## src/rtl/alu_wb_stage_if.sv

```systemverilog
// alu_wb_stage_if: ALU-result / register-file-write handshake bundle for alu_wb_stage.
// Forwarding signals exist only when CPU_WB_FWD_EN is defined.
interface alu_wb_stage_if #(
  parameter int unsigned WORD_WIDTH    = 32,
  parameter int unsigned FLAGS_WIDTH   = 4,
  parameter int unsigned REG_IDX_WIDTH = 4
);
  logic                     in_valid;
  logic                     in_ready;
  logic [WORD_WIDTH-1:0]    in_data;
  logic [FLAGS_WIDTH-1:0]   in_flags;
  logic [REG_IDX_WIDTH-1:0] in_rd;
  logic                     in_wr_reg;
  logic                     in_wr_flags;
  logic                     flush;
  logic [FLAGS_WIDTH-1:0]   flags_q;
  logic                     out_valid;
  logic                     out_ready;
  logic [WORD_WIDTH-1:0]    out_data;
  logic [REG_IDX_WIDTH-1:0] out_rd;
  logic                     out_wr_reg;
`ifdef CPU_WB_FWD_EN
  logic                     fwd_valid;
  logic [REG_IDX_WIDTH-1:0] fwd_rd;
  logic [WORD_WIDTH-1:0]    fwd_data;

  modport slave (
    input  in_valid, in_data, in_flags, in_rd, in_wr_reg, in_wr_flags, flush, out_ready,
    output in_ready, flags_q, out_valid, out_data, out_rd, out_wr_reg,
           fwd_valid, fwd_rd, fwd_data
  );
  modport master (
    output in_valid, in_data, in_flags, in_rd, in_wr_reg, in_wr_flags, flush, out_ready,
    input  in_ready, flags_q, out_valid, out_data, out_rd, out_wr_reg,
           fwd_valid, fwd_rd, fwd_data
  );
`else
  modport slave (
    input  in_valid, in_data, in_flags, in_rd, in_wr_reg, in_wr_flags, flush, out_ready,
    output in_ready, flags_q, out_valid, out_data, out_rd, out_wr_reg
  );
  modport master (
    output in_valid, in_data, in_flags, in_rd, in_wr_reg, in_wr_flags, flush, out_ready,
    input  in_ready, flags_q, out_valid, out_data, out_rd, out_wr_reg
  );
`endif
endinterface

```

## src/rtl/alu_wb_stage.sv

```systemverilog
// alu_wb_stage: 2-entry skid buffer between the ALU and the register-file write port,
// plus the architectural flags register feeding the ALU.
// Optional feature macro: CPU_WB_FWD_EN (youngest buffered register write for bypass).
module alu_wb_stage #(
  parameter int unsigned WORD_WIDTH    = 32,
  parameter int unsigned FLAGS_WIDTH   = 4,
  parameter int unsigned REG_IDX_WIDTH = 4
) (
  input logic           clk,
  input logic           rst,
  alu_wb_stage_if.slave bus
);
  localparam int unsigned DEPTH   = 2;
  localparam int unsigned CNT_W   = 2;

  logic [CNT_W-1:0]         r_count;
  logic                     r_head;
  logic                     r_tail;
  logic [WORD_WIDTH-1:0]    r_data [DEPTH];
  logic [REG_IDX_WIDTH-1:0] r_rd   [DEPTH];
  logic                     r_wr   [DEPTH];
  logic [FLAGS_WIDTH-1:0]   r_flags;

  logic w_full;
  logic w_empty;
  logic w_push;
  logic w_pop;

  // Handshake qualifiers come from registered occupancy only; flush cancels both.
  assign w_full  = (r_count == CNT_W'(2));
  assign w_empty = (r_count == CNT_W'(0));
  assign w_push  = bus.in_valid && !w_full && !bus.flush;
  assign w_pop   = !w_empty && bus.out_ready && !bus.flush;

  assign bus.in_ready   = !w_full;
  assign bus.out_valid  = !w_empty;
  assign bus.out_data   = r_data[r_head];
  assign bus.out_rd     = r_rd[r_head];
  assign bus.out_wr_reg = r_wr[r_head];
  assign bus.flags_q    = r_flags;

  // FIFO storage, pointers, occupancy and flags; flags commit at acceptance.
  always_ff @(posedge clk or posedge rst) begin
    if (rst) begin
      r_count <= '0;
      r_head  <= 1'b0;
      r_tail  <= 1'b0;
      r_flags <= '0;
      for (int i = 0; i < DEPTH; i++) begin
        r_data[i] <= '0;
        r_rd[i]   <= '0;
        r_wr[i]   <= 1'b0;
      end
    end else if (bus.flush) begin
      r_count <= '0;
      r_head  <= 1'b0;
      r_tail  <= 1'b0;
    end else begin
      if (w_push) begin
        r_data[r_tail] <= bus.in_data;
        r_rd[r_tail]   <= bus.in_rd;
        r_wr[r_tail]   <= bus.in_wr_reg;
        r_tail         <= ~r_tail;
        if (bus.in_wr_flags) begin
          r_flags <= bus.in_flags;
        end
      end
      if (w_pop) begin
        r_head <= ~r_head;
      end
      if (w_push && !w_pop) begin
        r_count <= r_count + CNT_W'(1);
      end else if (!w_push && w_pop) begin
        r_count <= r_count - CNT_W'(1);
      end
    end
  end

`ifdef CPU_WB_FWD_EN
  logic                     w_young;
  logic                     w_fwd_valid;
  logic [REG_IDX_WIDTH-1:0] w_fwd_rd;
  logic [WORD_WIDTH-1:0]    w_fwd_data;

  // Youngest entry is tail-1; with one entry it coincides with the head.
  assign w_young = ~r_tail;

  // Select the youngest buffered entry that writes a register.
  always_comb begin
    w_fwd_valid = 1'b0;
    w_fwd_rd    = r_rd[r_head];
    w_fwd_data  = r_data[r_head];
    if (!w_empty && r_wr[w_young]) begin
      w_fwd_valid = 1'b1;
      w_fwd_rd    = r_rd[w_young];
      w_fwd_data  = r_data[w_young];
    end else if (w_full && r_wr[r_head]) begin
      w_fwd_valid = 1'b1;
    end
  end

  assign bus.fwd_valid = w_fwd_valid;
  assign bus.fwd_rd    = w_fwd_rd;
  assign bus.fwd_data  = w_fwd_data;
`endif
endmodule
```

## src/flat_wrapper.sv

```systemverilog
// flat-port wrapper written by rule: the top's interface ports become plain ports
module alu_wb_stage_flat 
#(
  parameter int unsigned WORD_WIDTH    = 32,
  parameter int unsigned FLAGS_WIDTH   = 4,
  parameter int unsigned REG_IDX_WIDTH = 4
)
  (clk, rst, bus_in_valid, bus_in_data, bus_in_flags, bus_in_rd, bus_in_wr_reg, bus_in_wr_flags, bus_flush, bus_out_ready, bus_in_ready, bus_flags_q, bus_out_valid, bus_out_data, bus_out_rd, bus_out_wr_reg);
  alu_wb_stage_if #(.WORD_WIDTH(WORD_WIDTH), .FLAGS_WIDTH(FLAGS_WIDTH), .REG_IDX_WIDTH(REG_IDX_WIDTH)) bus_i ();
  input logic clk;
  input logic rst;
  input wire logic [$bits(bus_i.in_valid)-1:0] bus_in_valid;
  input wire logic [$bits(bus_i.in_data)-1:0] bus_in_data;
  input wire logic [$bits(bus_i.in_flags)-1:0] bus_in_flags;
  input wire logic [$bits(bus_i.in_rd)-1:0] bus_in_rd;
  input wire logic [$bits(bus_i.in_wr_reg)-1:0] bus_in_wr_reg;
  input wire logic [$bits(bus_i.in_wr_flags)-1:0] bus_in_wr_flags;
  input wire logic [$bits(bus_i.flush)-1:0] bus_flush;
  input wire logic [$bits(bus_i.out_ready)-1:0] bus_out_ready;
  output wire logic [$bits(bus_i.in_ready)-1:0] bus_in_ready;
  output wire logic [$bits(bus_i.flags_q)-1:0] bus_flags_q;
  output wire logic [$bits(bus_i.out_valid)-1:0] bus_out_valid;
  output wire logic [$bits(bus_i.out_data)-1:0] bus_out_data;
  output wire logic [$bits(bus_i.out_rd)-1:0] bus_out_rd;
  output wire logic [$bits(bus_i.out_wr_reg)-1:0] bus_out_wr_reg;
  assign bus_i.in_valid = bus_in_valid;
  assign bus_i.in_data = bus_in_data;
  assign bus_i.in_flags = bus_in_flags;
  assign bus_i.in_rd = bus_in_rd;
  assign bus_i.in_wr_reg = bus_in_wr_reg;
  assign bus_i.in_wr_flags = bus_in_wr_flags;
  assign bus_i.flush = bus_flush;
  assign bus_i.out_ready = bus_out_ready;
  assign bus_in_ready = bus_i.in_ready;
  assign bus_flags_q = bus_i.flags_q;
  assign bus_out_valid = bus_i.out_valid;
  assign bus_out_data = bus_i.out_data;
  assign bus_out_rd = bus_i.out_rd;
  assign bus_out_wr_reg = bus_i.out_wr_reg;
  alu_wb_stage #(.WORD_WIDTH(WORD_WIDTH), .FLAGS_WIDTH(FLAGS_WIDTH), .REG_IDX_WIDTH(REG_IDX_WIDTH)) u_core (.clk(clk), .rst(rst), .bus(bus_i));
endmodule
```

## config.mk

```make
export PLATFORM = asap7
export DESIGN_NAME = alu_wb_stage_flat
export DESIGN_NICKNAME = d
export VERILOG_FILES = /design/src/rtl/alu_wb_stage_if.sv /design/src/rtl/alu_wb_stage.sv /design/src/flat_wrapper.sv
export SDC_FILE = /design/constraint.sdc
export NUM_CORES = 1
export LEC_CHECK = 0
export ABC_AREA = 1
export BUFFER_PORTS_ARGS = -buffer_cell BUFx4_ASAP7_75t_R
export CORE_AREA = 0.5 0.5 11.6 11.8
export CORNER = BC
export CTS_CLUSTER_SIZE = 14
export DETAILED_ROUTE_END_ITERATION = 10
export DIE_AREA = 0 0 12.1 12.3
export PLACE_DENSITY = 0.77
export SETUP_SLACK_MARGIN = 5.0
export SYNTH_ARGS = -nofsm -noshare
export SYNTH_HDL_FRONTEND = slang
export SYNTH_SLANG_ARGS = --single-unit
```

## constraint.sdc

```tcl
# times in ps, capacitances in fF
create_clock -name clk -period 180 [get_ports clk]
set_input_delay 9 -clock clk [delete_from_list [all_inputs] [get_ports clk]]
set_output_delay 9 -clock clk [all_outputs]
set_load 2 [all_outputs]
```

==> out/results.ini, run 1 <==
[cells_and_area]
syn_to_final_growth_pct=53.35
drive_gt1_share_pct=51.94
nNetsFinal=764
final_util_pct=76.29
final_common_cell=BUFx2
antenna_cells=0
seq_area_sq_um=31.08
fill_cells=534
stdcell_area_sq_um=93.04
multi_input_area_sq_um=27.75
layout_common_cells=BUFx2 (102), DFFASRHQNx1 (82), TIEHIx1 (82), BUFx4 (61), AO21x1 (59)

[synth]
yosys_most_used_dff=DFFASRHQNx1
syn_inst=422
ys_warn_count=1
syn_area_sq_um=60.67
async_flop_share_pct=100.0
ys_ff_latch=82
synth.distinct_cells=24
synth_seq_area_share_pct=51.24
syn_avg_cell_area_sq_um=0.1438

[min_path]
holdPathStages=4
hold_class=primary input to flop

[die]
die_width_um=12.10
io_pins=90
start_util_pct=49.75
die_y_um=12.30
core_sq_um=121.9
rows=41
die-area_sq_um=148.8

[route]
wl_per_cell_um=1.697
m3WireLength_um=683
first_pass_iters=3
drc=0
wl_um=1364
dr_wl_m4_um=176
vias_per_cell=6.183
vias=4971
drtIter0Drc=110
ant_nets=0
m2_length_um=478

[critical_path]
cp-end-kind=output port
reg2reg_depth=8
reg2reg_from=u_core.r_count[0]
start_kind=flop
cp_max_fo=7
timing.rr.end=u_core.r_data[53]
crit_path_start=u_core.r_head
cp.arrival_ps=182
critPathKind=flop to output port
worstPathRequired_ps=171
crit_end=bus_out_data[2]
ff2ff_setup_slack_ps=0.1

[power]
total_leakage_power_uw=0.05120
power-per-cell-area_nw_per_um2=48590
vdd_drop_max_uv=28400

[outcome]
violations=setup timing
status=finished, violations left

[timing]
period_share_pct=106.0
maxSlewViolCount=0
fmax_mhz=5239
slew_headroom_pct=70.75
worst_slack_ps=-10.88
finalHoldViolations=0
rsz0062_at_grt=true
setup_viol=37
fin_crit_ps=190.9
clock_skew_ps=2.910
tightest_slew_ps=93.60

[grt]
grt_pass1_vias=4700
grt_usage_pct=10.97
grt-ovfl-total=0
grt_pass1_wl_um=2158
grt_max_degree=57

[clocking]
cts_tree=built
clk_pin_slew_ps=19
h-tree-depth=3
numCtsBuffers=9
cts_root_buffer=BUFx4
worst_skew_pair.late_latency_ps=47
cts.sinks=82
cts_max_path_buffers=2

[placement]
gp_congestion=0.5245
dpl-instance-area_sq_um=75.19
io_buffers=89
dp_hpwl_um=774.7

[run]
cap_violations=0

==> report_power, final <==
| part | internal (uW) | switching [uW] | total [uW] |
|---|---|---|---|
| registers | 1130 | 285 | 1420 |
| logic | 1560 | 1080 | 2640 |
| clock network | 223 | 242 | 466 |
| total | 2910 | 1610 | 4520 |
==> per-stage QoR <==
stage	cells	hold WS [ps]	total power, uW	setup WS (ps)	TNS, ps
6_report	804	1.508	4521	-10.88	-287.1
5_1_grt	804	-0.01609	4652	-18.11	-612.3
4_1_cts	787	0.05314	4296	-8.645	-230.0
3_5_place_dp	667	30.28	3327	6.580	0
3_3_place_gp	667	30.06	3309	8.724	0
2_1_floorplan	503	11.92	2743	7.795	0
==> flip-flops by register name (all words and copies together), names as in the netlist <==
name	cells
u_core.r_count	2
u_core.r_rd	8
u_core.r_head	1
u_core.r_wr	2
u_core.r_tail	1
u_core.r_data	64
u_core.bus.flags_q	4
==> synthesized netlist by cell type, types with 2 or more instances <==
master,number,area share (%)
AND3x1,41,5.9
AO21x1,59,8.5
AO21x2,20,3.4
BUFx12f,3,1.3
BUFx2,19,2.3
BUFx5,2,0.38
BUFx6f,2,0.48
DFFASRHQNx1,82,51
INVx1,48,3.5
INVx4,2,0.29
NAND2x1,46,6.6
NAND2x2,3,0.72
NOR2x1,41,5.9
NOR2x2,3,0.72
OA21x2,38,6.4
OAI21x1,5,0.96
==> layout make-up <==
type,count,area share [%]
clock buffers,13,1.693
clock inverters,3,0.2664
inverters,51,2.570
multi-input cells,261,29.82
flip-flops and latches,82,33.41
well taps,82,2.570
tie cells,82,3.855
repair buffers,228,25.65
repair inverters,2,0.1567
==> worst max-delay path, stage by stage, from the launching register on <==
cell	delay [ps]
DFFASRHQNx1	48
BUFx6f	22
BUFx12f	20
NAND2x2	8
OA21x2	19
BUFx6f	13
==> how the worst min path moves through the flow <==
stage | start | slack, ps | endpoint
2_1_floorplan | bus_in_data[24] | 12 | u_core.r_data[56]
3_3_place_gp | bus_in_data[1] | 30 | u_core.r_data[33]
3_5_place_dp | bus_in_data[1] | 30 | u_core.r_data[33]
4_1_cts | bus_in_data[20] | 0.05 | u_core.r_data[20]
5_1_grt | bus_in_data[31] | -0.02 | u_core.r_data[31]
6_report | bus_in_data[31] | 2 | u_core.r_data[31]
==> timing repair <==
item	CTS	global route
endpoints found under the hold margin	163	6
gates resized for setup	105	64
setup buffers	2	5
pin swaps	26	14
endpoints found under the setup margin	52	75
cloned	7	6
hold buffers	95	6
==> routing by layer <==
| layer | GRT usage (%) | up-vias | share of wire [%] |
|---|---|---|---|
| M1 | - | 1863 | - |
| M2 | 26.41 | 2668 | 35 |
| M3 | 22.20 | 392 | 50 |
| M4 | 2.610 | 48 | 13 |
| M5 | 2.763 | 0 | 1.9 |
| M6 | 0 | 0 | 0 |
| M7 | 0 | - | 0 |
==> cell families (layout without fill, tap and decap cells) <==
group           count (synthesis)  in the layout  share of synthesized area [%]
simple gates                  136            136                          20.31
other cells                     1             82                        0.07210
compound gates                123            123                          19.42
flops                          82             82                          51.24
buf+inv                        78            297                          8.435
xor+xnor                        2              2                         0.5287
Power figures use the tool's default switching activity.
==> run 2, diff against run 1 <==
GPL_TIMING_DRIVEN = 0   (was not set)
SKIP_CTS_REPAIR_TIMING = 1   (was not set)
==> run 2 against run 1 <==
Net effect: count of clock-buffer cells in the layout fell by 3; setup slack worse by 1.9 ps; wire length grew 1.4%; global-route usage decreased by 0.22 points; sequential power decreased by 5%; cell count rose by 0.50%; non-clock buffer count grew 6; clock power decreased by 9.4%; largest power group unchanged; combinational power down 8.7%; the flow still finishes with violations (setup timing); total power shrank 7.4%.
==> out/results.ini, run 2 (synthesized netlist as in run 1, its figures left out) <==
[placement]
dp_hpwl_um=897.8  ; +16%
gp_congestion=0.5341  ; +1.8%
io_buffers=89  ; unchanged

[power]
power_uw=4184  ; -7.4%
vdd_drop_max_uv=23740  ; -16%
power-per-cell-area_nw_per_um2=46110  ; -5.1%
total_leakage_power_uw=0.04883  ; -4.6%

[critical_path]
worstPathRequired_ps=171  ; about the same
cpMostUsedCell=BUFx6f
reg2reg_depth=9  ; +1
crit_slowest_cell=DFFASRHQNx1
reg2reg_from=u_core.r_count[0]
ff2ff_setup_slack_ps=-10  ; -10 ps
cp.arrival_ps=184  ; +2 ps
critPathTopFamily=flip-flops
cp-end-kind=output port
critPathKind=flop to output port
cp_max_fo=7  ; unchanged
cpPeakStageDelay_ps=53  ; +4 ps
start_kind=flop
path_buf_inv=3  ; unchanged
path_cells=BUFx6f -> BUFx12f -> NAND2x2 -> OA21x2 -> BUFx6f
timing.rr.end=u_core.r_data[54]

[die]
die_width_um=12.10  ; unchanged
die_y_um=12.30  ; unchanged
io_pins=90  ; unchanged
start_util_pct=49.75  ; unchanged
rows=41  ; unchanged
die-area_sq_um=148.8  ; unchanged
core_sq_um=121.9  ; unchanged

[timing]
tightest_slew_ps=70.53  ; -23.07 ps
setup_viol=71  ; +92%
slew_headroom_pct=77.96  ; +7.2 points
clock_skew_ps=3.195  ; +0.2852 ps
fmax_mhz=5186  ; -1.0%
maxSlewViolCount=0  ; unchanged
period_share_pct=107.1  ; +1.1 points
worst_hold_slack_ps=0.6855  ; -0.8223 ps
worst_slack_ps=-12.82  ; -1.941 ps
rsz0062_at_grt=true
fin_crit_ps=192.8  ; +1.941 ps
finalHoldViolations=0  ; unchanged
tns_ps=-655.9  ; -368.9 ps

[cells_and_area]
layout_common_cells=BUFx2 (103), BUFx4 (84), DFFASRHQNx1 (82), TIEHIx1 (82), AO21x1 (59)
nNetsFinal=768  ; +0.52%
final_util_pct=74.41  ; -1.9 points
fill_cells=616  ; +15%
seq_area_sq_um=31.08  ; unchanged
multi_input_area_sq_um=25.65  ; -7.6%
final_common_cell=BUFx2
largest_register_ffs=64  ; unchanged
antenna_cells=0  ; unchanged
syn_to_final_growth_pct=49.58
drive_gt1_share_pct=47.25  ; -4.7 points
largest-register=u_core.r_data

[grt]
grt_max_degree=33  ; -42%
grt_pass1_wl_um=2058  ; -4.6%
grt_pass1_vias=4294  ; -8.6%
grt-ovfl-total=0  ; unchanged
grt_usage_pct=10.75  ; -0.22 points

[route]
ant_nets=0  ; unchanged
dr_wl_m4_um=149  ; -15%
wl_per_cell_um=1.712  ; +0.89%
drtIter0Drc=93  ; -15%
first_pass_iters=3  ; unchanged
m2_length_um=482  ; +0.84%
vias_per_cell=6.119  ; -1.0%
drc=0  ; unchanged
m3WireLength_um=720  ; +5.4%
wl_um=1383  ; +1.4%
vias=4944  ; -0.54%

[outcome]
status=finished, violations left
violations=setup timing

[clocking]
cts_root_buffer=BUFx4
cts_tree=built
worst_skew_pair.late_latency_ps=48  ; about the same
cts.sinks=82  ; unchanged
numCtsBuffers=9  ; unchanged
cts_max_path_buffers=2  ; unchanged
clk_pin_slew_ps=20  ; +2 ps
h-tree-depth=3  ; unchanged

[run]
cap_violations=0  ; unchanged

[min_path]
hold_class=primary input to asynchronous set/reset pin

run 2: cell types whose count changed in the layout (fill, tap and decap cells not counted), sizes merged:
cell / previous run / this run
INV: 56 / 57
BUF: 241 / 244
run 2: through the flow:
step	std cells	instance area, sq um	worst slack, ps
2_1_floorplan	503	64.21	7.795
3_3_place_gp	674	75.68	-33.15
3_5_place_dp	676	76.34	-6.864
4_1_cts	692	77.93	-48.24
5_1_grt	808	90.75	-18.26
6_report	808	90.75	-12.82
run 2: metal layers:
layer	GRT usage [%]	vias up	share of wire [%]
M1	-	1871	-
M2	25.16	2680	35
M3	22.22	342	52
M4	2.823	51	11
M5	2.596	0	2.2
M6	0	0	0
M7	0	-	0
run 2: layout make-up:
class	instances	share of cell area [%]
Clock buffer	10	1.205
Inverter	51	2.635
Multi-Input combinational cell	261	28.26
Timing Repair Buffer	207	21.93
Sequential cell	82	34.25
Tap cell	82	2.635
Buffer	27	4.579
Tie cell	82	3.952
Clock inverter	6	0.5463
run 2: power breakdown:
part	leakage [uW]	total [uW]	internal, uW	switching, uW
Sequential	0.00938	1350	1130	221
Clock	0.00120	422	165	258
Combinational	0.0383	2410	1400	1010
Total	0.0488	4180	2700	1490
run 2: worst max path at each step:
stage                 startpoint                    end  cells after the start
5_1_grt            u_core.r_head       bus_out_data[22]                      5
6_report           u_core.r_head       bus_out_data[22]                      5
3_5_place_dp       u_core.r_tail      u_core.r_data[27]                      4
3_3_place_gp                 rst  u_core.bus.flags_q[2]                      2
4_1_cts            u_core.r_head        bus_out_data[0]                      5
2_1_floorplan  u_core.r_count[0]      u_core.r_data[39]                      9
run 2: tightest hold or removal path, stage by stage:
cell and delay (ps):
BUFx2 10, BUFx4 17, BUFx2 13, INVx2 24
==> run 3, diff against run 2 <==
SETUP_SLACK_MARGIN = 2.0   (was 5.0)
==> run 3 against run 2 <==
Net effect: the flow still finishes with violations (setup timing); sequential share of layout area rose by 0.13 points; clock power barely moved; combinational power barely moved; cell count fell by 0.12%; global-route usage did not move; non-clock buffer count fell by 1; largest cell class unchanged; clock skew fell by 0.41 ps; wire length fell by 0.80%; critical path depth did not move; critical path type unchanged.
==> out/results.ini, run 3 (synthesized netlist as in run 1, its figures left out) <==
[die]
die_y_um=12.30  ; unchanged
die-area_sq_um=148.8  ; unchanged
rows=41  ; unchanged
die_width_um=12.10  ; unchanged
core_sq_um=121.9  ; unchanged
start_util_pct=49.75  ; unchanged
io_pins=90  ; unchanged

[outcome]
status=finished, violations left
violations=setup timing

[timing]
fmax_mhz=5157  ; -0.55%
fin_crit_ps=193.9  ; +1.073 ps
tightest_slew_ps=71.14  ; +0.6135 ps
slew_headroom_pct=77.77  ; -0.19 points
setup_viol=69  ; -2.8%
worst_slack_ps=-13.90  ; -1.073 ps
finalHoldViolations=0  ; unchanged
rsz0062_at_grt=true
maxSlewViolCount=0  ; unchanged
clock_skew_ps=2.781  ; -0.4146 ps
period_share_pct=107.7  ; +0.60 points

[grt]
grt_usage_pct=10.75  ; unchanged
grt_pass1_wl_um=2058  ; unchanged
grt_pass1_vias=4294  ; unchanged
grt-ovfl-total=0  ; unchanged
grt_max_degree=33  ; unchanged

[cells_and_area]
seq_area_sq_um=31.08  ; unchanged
nNetsFinal=767  ; -0.13%
layout_common_cells=BUFx2 (105), BUFx4 (84), DFFASRHQNx1 (82), TIEHIx1 (82), AO21x1 (59)
largest-register=u_core.r_data
antenna_cells=0  ; unchanged
largest_register_ffs=64  ; unchanged
final_common_cell=BUFx2
finalNonFillerCells=807  ; -0.12%
drive_gt1_share_pct=46.90  ; -0.35 points
syn_to_final_growth_pct=49.03
multi_input_area_sq_um=25.53  ; -0.45%
fill_cells=625  ; +1.5%

[route]
ant_nets=0  ; unchanged
wl_per_cell_um=1.700  ; -0.67%
first_pass_iters=4  ; +1
vias=4948  ; +0.081%
drtIter0Drc=76  ; -18%
wl_um=1372  ; -0.80%
vias_per_cell=6.131  ; +0.20%
drc=0  ; unchanged

[clocking]
cts_root_buffer=BUFx4
worst_skew_pair.late_latency_ps=47  ; about the same
numCtsBuffers=9  ; unchanged
cts.sinks=82  ; unchanged
cts_tree=built
h-tree-depth=3  ; unchanged
clk_pin_slew_ps=20  ; about the same
cts_max_path_buffers=2  ; unchanged

[critical_path]
reg2reg_depth=9  ; unchanged
cp-end-kind=output port
timing.rr.end=u_core.r_data[54]
cp.arrival_ps=185  ; about the same
critPathKind=flop to output port
start_kind=flop
reg2reg_from=u_core.r_count[0]
cp_max_fo=7  ; unchanged
ff2ff_setup_slack_ps=-7  ; +3 ps
worstPathRequired_ps=171  ; about the same

[power]
power-per-cell-area_nw_per_um2=46050  ; -0.13%
vdd_drop_max_uv=23730  ; about the same
total_leakage_power_uw=0.04843  ; -0.83%

[run]
cap_violations=0  ; unchanged

[placement]
gp_congestion=0.5341  ; unchanged
io_buffers=89  ; unchanged
dp.cells=676  ; unchanged
dp_hpwl_um=897.8  ; unchanged
dp_slack_ps=-6.864  ; unchanged

[min_path]
hold_class=primary input to asynchronous set/reset pin

==> run 3: cell count changes in the layout (fill, tap and decap cells not counted) <==
cell / delta
BUFx4f: -3
BUFx2: +2
NAND2x1: +2
NAND2x2: -2
INVx2: +1
INVx3: -1
==> run 3: cell type report <==
class                   instances  share of cell area [%]
plain buffers                  27                   4.499
repair buffers                206                   21.88
multi-input cells             261                   28.24
flip-flops and latches         82                   34.38
clock inverters                 6                  0.5483
clock buffers                  10                   1.209
tie cells                      82                   3.967
well taps                      82                   2.645
inverters                      51                   2.629
==> run 3: metal layers <==
layer / GRT usage, % / up-vias / wire [um]
M1: - / 1869 / -
M2: 25.16 / 2686 / 479
M3: 22.22 / 334 / 710
M4: 2.823 / 57 / 153
M5: 2.596 / 2 / 30
M6: 0 / 0 / 0
M7: 0 / - / 0
==> run 3: through the flow <==
| stage | setup TNS [ps] | util, % | total power [uW] | area, sq um | hold slack (ps) |
|---|---|---|---|---|---|
| global placement | -2592 | 62.06 | 3351 | 75.68 | 30.16 |
| finish | -589.7 | 74.14 | 4163 | 90.41 | 0.6215 |
| floorplan | 0 | - | 2743 | 64.21 | 11.92 |
| CTS | -1552 | 63.90 | 3789 | 77.93 | -24.01 |
| global route | -938.5 | 74.14 | 4300 | 90.41 | -0.2152 |
| detailed placement | -196.5 | 62.60 | 3375 | 76.34 | 28.24 |
==> run 3: worst max-delay path by stage <==
stage | slack (ps) | start | endpoint
5_1_grt | -18 | u_core.r_head | bus_out_data[22]
3_5_place_dp | -7 | u_core.r_tail | u_core.r_data[27]
2_1_floorplan | 8 | u_core.r_count[0] | u_core.r_data[39]
6_report | -14 | u_core.r_head | bus_out_data[22]
3_3_place_gp | -33 | rst | u_core.bus.flags_q[2]
4_1_cts | -48 | u_core.r_head | bus_out_data[0]
==> run 3: power by group <==
group	leakage [uW]	internal (uW)	switching, uW
logic	0.0379	1390	999
registers	0.00938	1130	221
clock network	0.00120	165	257
total	0.0484	2690	1480
==> run 3: critical path, stage by stage (launching register included) <==
cell and delay (ps):
DFFASRHQNx1 53, BUFx6f 23, BUFx12f 17, NAND2x2 8, OA21x2 18, BUFx6f 12
